<file path="src/rtl/fetch_pkg.sv">
// fetch_pkg: shared encodings and FSM states for the fetch sequencer.
package fetch_pkg;
  localparam int N_VEC_DEFAULT = 8;
  localparam logic [1:0] PCSEL_SEQ = 2'd0;
  localparam logic [1:0] PCSEL_JMP = 2'd1;
  localparam logic [1:0] PCSEL_RET = 2'd2;
  localparam logic [1:0] PCSEL_IVT = 2'd3;
  typedef enum logic [1:0] {BOOT, RUN, PUSH, VEC} state_e;
endpackage

</file>
<file path="src/rtl/fetch_sequencer.sv">
// fetch_sequencer: picks the next-PC source each cycle, boots through the reset
// vector and sequences interrupt entry (drain, push return PC, vector load).
module fetch_sequencer
  import fetch_pkg::*;
#(
  parameter int N_VEC       = N_VEC_DEFAULT,
  parameter int RESET_INDEX = 0,
  parameter int PUSH_WORDS  = 2
) (
  input  logic                     clk,
  input  logic                     rst_n,
  input  logic                     stall,
  input  logic                     jump_valid,
  input  logic                     ret_valid,
  input  logic                     rti,
  input  logic                     int_req,
  input  logic [$clog2(N_VEC)-1:0] int_src,
  input  logic                     mem_busy,
  output logic [1:0]               pc_select,
  output logic [$clog2(N_VEC)-1:0] vec_index,
  output logic                     pc_en,
  output logic                     enableBuf,
  output logic                     flush,
  output logic                     push_req,
  output logic [1:0]               push_word,
  output logic                     int_ack,
  output logic                     int_flag
);
  localparam int VW = $clog2(N_VEC);
  localparam logic [VW-1:0] RST_IDX = VW'(RESET_INDEX);
  localparam logic [1:0] LAST_WORD = 2'(PUSH_WORDS - 1);
  state_e state_q, state_d;
  logic [1:0] cnt_q, cnt_d;
  logic [VW-1:0] src_q, src_d;
  logic flag_q, flag_d;
  always_ff @(posedge clk or negedge rst_n)
    if (!rst_n) begin
      state_q <= BOOT;
      cnt_q   <= '0;
      src_q   <= '0;
      flag_q  <= 1'b0;
    end else begin
      state_q <= state_d;
      cnt_q   <= cnt_d;
      src_q   <= src_d;
      flag_q  <= flag_d;
    end
  always_comb begin
    state_d   = state_q;
    cnt_d     = cnt_q;
    src_d     = src_q;
    flag_d    = flag_q;
    pc_select = PCSEL_SEQ;
    vec_index = RST_IDX;
    pc_en     = 1'b0;
    enableBuf = 1'b0;
    flush     = 1'b0;
    push_req  = 1'b0;
    push_word = 2'd0;
    int_ack   = 1'b0;
    case (state_q)
      BOOT: begin
        pc_select = PCSEL_IVT;
        pc_en     = 1'b1;
        flush     = 1'b1;
        state_d   = RUN;
      end
      RUN:
        if (ret_valid) begin
          pc_select = PCSEL_RET;
          pc_en     = 1'b1;
          flush     = 1'b1;
          flag_d    = rti ? 1'b0 : flag_q;
        end else if (jump_valid) begin
          pc_select = PCSEL_JMP;
          pc_en     = 1'b1;
          flush     = 1'b1;
        end else if (int_req && !flag_q && !stall) begin
          // PC is held this cycle so it still holds the return address
          flush   = 1'b1;
          src_d   = int_src;
          cnt_d   = 2'd0;
          state_d = PUSH;
        end else if (!stall) begin
          pc_en     = 1'b1;
          enableBuf = 1'b1;
        end
      PUSH: begin
        flush     = 1'b1;
        push_req  = !mem_busy;
        push_word = cnt_q;
        if (push_req) begin
          cnt_d   = (cnt_q == LAST_WORD) ? 2'd0 : cnt_q + 2'd1;
          state_d = (cnt_q == LAST_WORD) ? VEC : PUSH;
        end
      end
      default: begin
        pc_select = PCSEL_IVT;
        vec_index = src_q;
        pc_en     = 1'b1;
        flush     = 1'b1;
        int_ack   = 1'b1;
        flag_d    = 1'b1;
        state_d   = RUN;
      end
    endcase
    // reset values appear on the outputs as soon as rst_n falls
    if (!rst_n) begin
      pc_select = PCSEL_SEQ;
      vec_index = RST_IDX;
      pc_en     = 1'b0;
      enableBuf = 1'b0;
      flush     = 1'b1;
      push_req  = 1'b0;
      push_word = 2'd0;
      int_ack   = 1'b0;
    end
  end
  assign int_flag = flag_q;
endmodule

</file>
<file path="config.mk">
export PLATFORM = ihp-sg13g2
export DESIGN_NAME = fetch_sequencer
export DESIGN_NICKNAME = d
export VERILOG_FILES = /design/src/rtl/fetch_pkg.sv /design/src/rtl/fetch_sequencer.sv
export SDC_FILE = /design/constraint.sdc
export NUM_CORES = 1
export LEC_CHECK = 0
export ABC_CLOCK_PERIOD_IN_PS = 2100
export BUFFER_PORTS_ARGS = -buffer_cell sg13g2_buf_4
export CAP_MARGIN = 20
export CORE_AREA = 18 18 81 84
export DETAILED_ROUTE_END_ITERATION = 8
export DIE_AREA = 0 0 99 102
export GPL_ROUTABILITY_DRIVEN = 0
export GPL_TIMING_DRIVEN = 0
export SETUP_SLACK_MARGIN = 0.5
export SYNTH_ARGS = -nofsm -noshare
export SYNTH_HDL_FRONTEND = slang
export SYNTH_SLANG_ARGS = --single-unit
</file>
<file path="constraint.sdc">
create_clock -name clk -period 2.1 [get_ports clk]
set_input_delay 0.42 -clock clk [delete_from_list [all_inputs] [get_ports clk]]
set_output_delay 0.42 -clock clk [all_outputs]
set_load 0.02 [all_outputs]
</file>
==> out/summary.txt <==
Slew Limit Fails = 0
Metal4 routed WL = 12 um
Post-synthesis xor/xnor area fraction = 0
Synth area leader = dfrbpq_1
Sw Pwr = 0.0602 mW
Max Fclk = 0.665 GHz
Sink Count = 8
P_int = 0.295 mW
Syn Std Cell Area = 836 um^2
Cells after DPL = 76
Reg2reg end = src_q[0]
Setup TNS = 0 ns
Cts-stage hold buffer count = 0
Largest family of logic cells by synthesized area = simple AND/OR/NAND/NOR gates
Routed vias = 420
Detailed Route Iter0 Violations = 12
Synth unique cells = 20
CP arrival = 1.08 ns
Metal2 Wirelength = 845 um
Worst slew margin = 0.926
Worst min path class = register to register
Vias in the first global route = 472
Routed WL = 1.75 mm
Flop-to-flop setup slack = 1.14 ns
Placed cell area = 1180 um^2
Post-CTS Setup Bufs = 0
# nets final = 92
Synthesized Nets = 62
Top Ports = 24
Critical-path cell list = buf_4, buf_1, and3_1, and2_1, buf_4
Share of layout cells above drive strength 1 = 0.380
Compound-Gate Fraction of Synth Area = 0.115
Crit-path max FO = 8
Critical Path RT = 1.68 ns
Post-CTS Resized = 0
Hold slack = 0.321 ns
Yosys warning count = 1
Diode count = 0
Placement row count = 17
Final Hold Fails = 0
Launching point of the worst reg2reg path = state_q[0]
Power share of the combinational group = 0.154
DR DRC count = 0
Bufs on Longest Clock Path = 2
H-tree levels = 1
Simple-gate share of the synthesized area = 0.297
Root Driver = buf_2
Crit share post-route = 0.716
Outcome = completed
DIE HEIGHT = 102 um
Port-buffer cells = 23
GRT Total Usage = 0.0264
Flop pwr share = 0.684
Placed wire-length estimate = 1.51 mm
Setup Slack @ Placement = 0.584 ns
MaxCap Viol Count = 0
Routed length on Metal3 = 887 um
Fin area = 1210 um^2
Core ar. = 4010 um^2
Mapped Cells = 51
Share of the yosys chip area belonging to registers = 0.469
Vias per cell = 5.32
Worst Setup SP = rst_n
Die area = 10100 um^2
Critical path capture point type = primary output
Worst path max stage delay = 0.21 ns
Crit path top cell by count = buf_4
First-pass GRT wire length = 2.87 mm
Tot Pwr = 0.355 mW
Switch share = 0.170
Worst r2r path cells = 4
Mux cell area share after synthesis = 0.0651
Worst-path clk slew = 0.05 ns
Pre-antenna DRT Iters = 4
Final ANT Viol Nets = 0
Leakage power = 185 nW
CTS tree = built
GR Overflow Total = 0
Final worst slack = 0.596 ns
Skew-Pair Late Insertion Delay = 0.15 ns
Top-area cell type share of the netlist area = 0.469
Fin cells = 79
Worst VDD drop = 1.06 mV
Slew of the pin with the lowest slew margin = 0.185 ns
Largest net degree at the start of global routing = 9
Tap cells = 0
Post-route minimum period = 1.50 ns
Util after Layout = 0.302
Critical Path Start Type = input pin
Crit path capture = vec_index[2]
Worst clock skew = 0.00250 ns
Initial core utilization = 0.209
Slowest cell on the critical path = and3_1
Initial antenna violation count = 0
Die Wd = 99 um
Area grow syn2layout = 44.9%
Post-Syn Area per Cell = 16.4 um^2
Top post-synthesis cells by area = dfrbpq_1, and2_1, mux2_1
Setup CP Type = input pin to primary output
Max-fanout violation count = 0
RSZ-0062 raised after global routing = false
Drt wl/cell = 22.1 um
Setup violations, final = 0
Yosys reg bits = 8
Clock share of power = 0.162
CTS buffer count = 3
Pwr dens = 293 nW/um^2
-- cell usage in the layout (no fill, tap or decap), drive strengths merged, types with 2 or more instances in the layout --
master / instances
nor2: 2
buf: 29
dfrbpq: 8
mux2: 3
nand3: 3
a21oi: 3
nor2b: 3
and2: 7
nand2: 3
o21ai: 5
and4: 2
inv: 4
-- synthesized netlist by cell type --
cell type	count
a22oi_1	1
or4_2	1
nor2b_2	1
buf_8	1
nand3b_1	1
and3_1	1
or2_2	1
a21o_1	1
inv_1	4
nand3_1	3
dfrbpq_1	8
and2_1	7
and4_1	2
mux2_1	3
nor2b_1	2
a21oi_1	3
o21ai_1	5
nand2b_1	1
nor2_1	2
nand2_1	3
-- power groups by stage --
stage               clock [mW]  combinational (mW)  sequential (mW)
detailed placement           0              0.0554            0.246
global placement             0              0.0542            0.245
finish                  0.0576              0.0547            0.243
floorplan                    0              0.0261            0.245
global route            0.0642              0.0604            0.245
CTS                     0.0585              0.0558            0.243
-- critical path: cells and delay by family --
kind / cells / cell delay [ns]
buf+inv: 3 / 0.34
simple gates: 2 / 0.32
-- area by class of cell --
class	count	area, um^2
Fill cell	267	2800
Timing Repair Buffer	25	348
Buffer	1	23.6
Sequential cell	8	392
Clock buffer	3	27.2
Inverter	4	21.8
Multi-Input combinational cell	38	399
-- worst min-delay path by stage --
stage	startpoint	to	depth (start not counted)
floorplan	cnt_q[1]	cnt_q[1]	2
global placement	src_q[1]	src_q[1]	1
detailed placement	src_q[0]	src_q[0]	1
CTS	src_q[0]	src_q[0]	1
global route	src_q[2]	src_q[2]	1
finish	src_q[1]	src_q[1]	1
-- per-layer routing --
layer / GRT usage / up-vias / part of all wire
Metal3: 0.0498 / 3 / 0.51
Metal2: 0.0559 / 177 / 0.48
Metal4: 0 / 0 / 0.0069
Metal5: 0 / - / 0
Metal1: - / 240 / -
-- registers in the layout, indices dropped and copies added (netlist names) --
name / cells
state_q: 2
int_flag: 1
cnt_q: 2
src_q: 3
-- kinds of logic after synthesis --
kind of cell / after synthesis
and+or+nand+nor: 25
muxes: 3
buffers and inverters: 5
DFF: 8
AOI/OAI and AO/OA: 10
(Power assumes the default switching activity.)
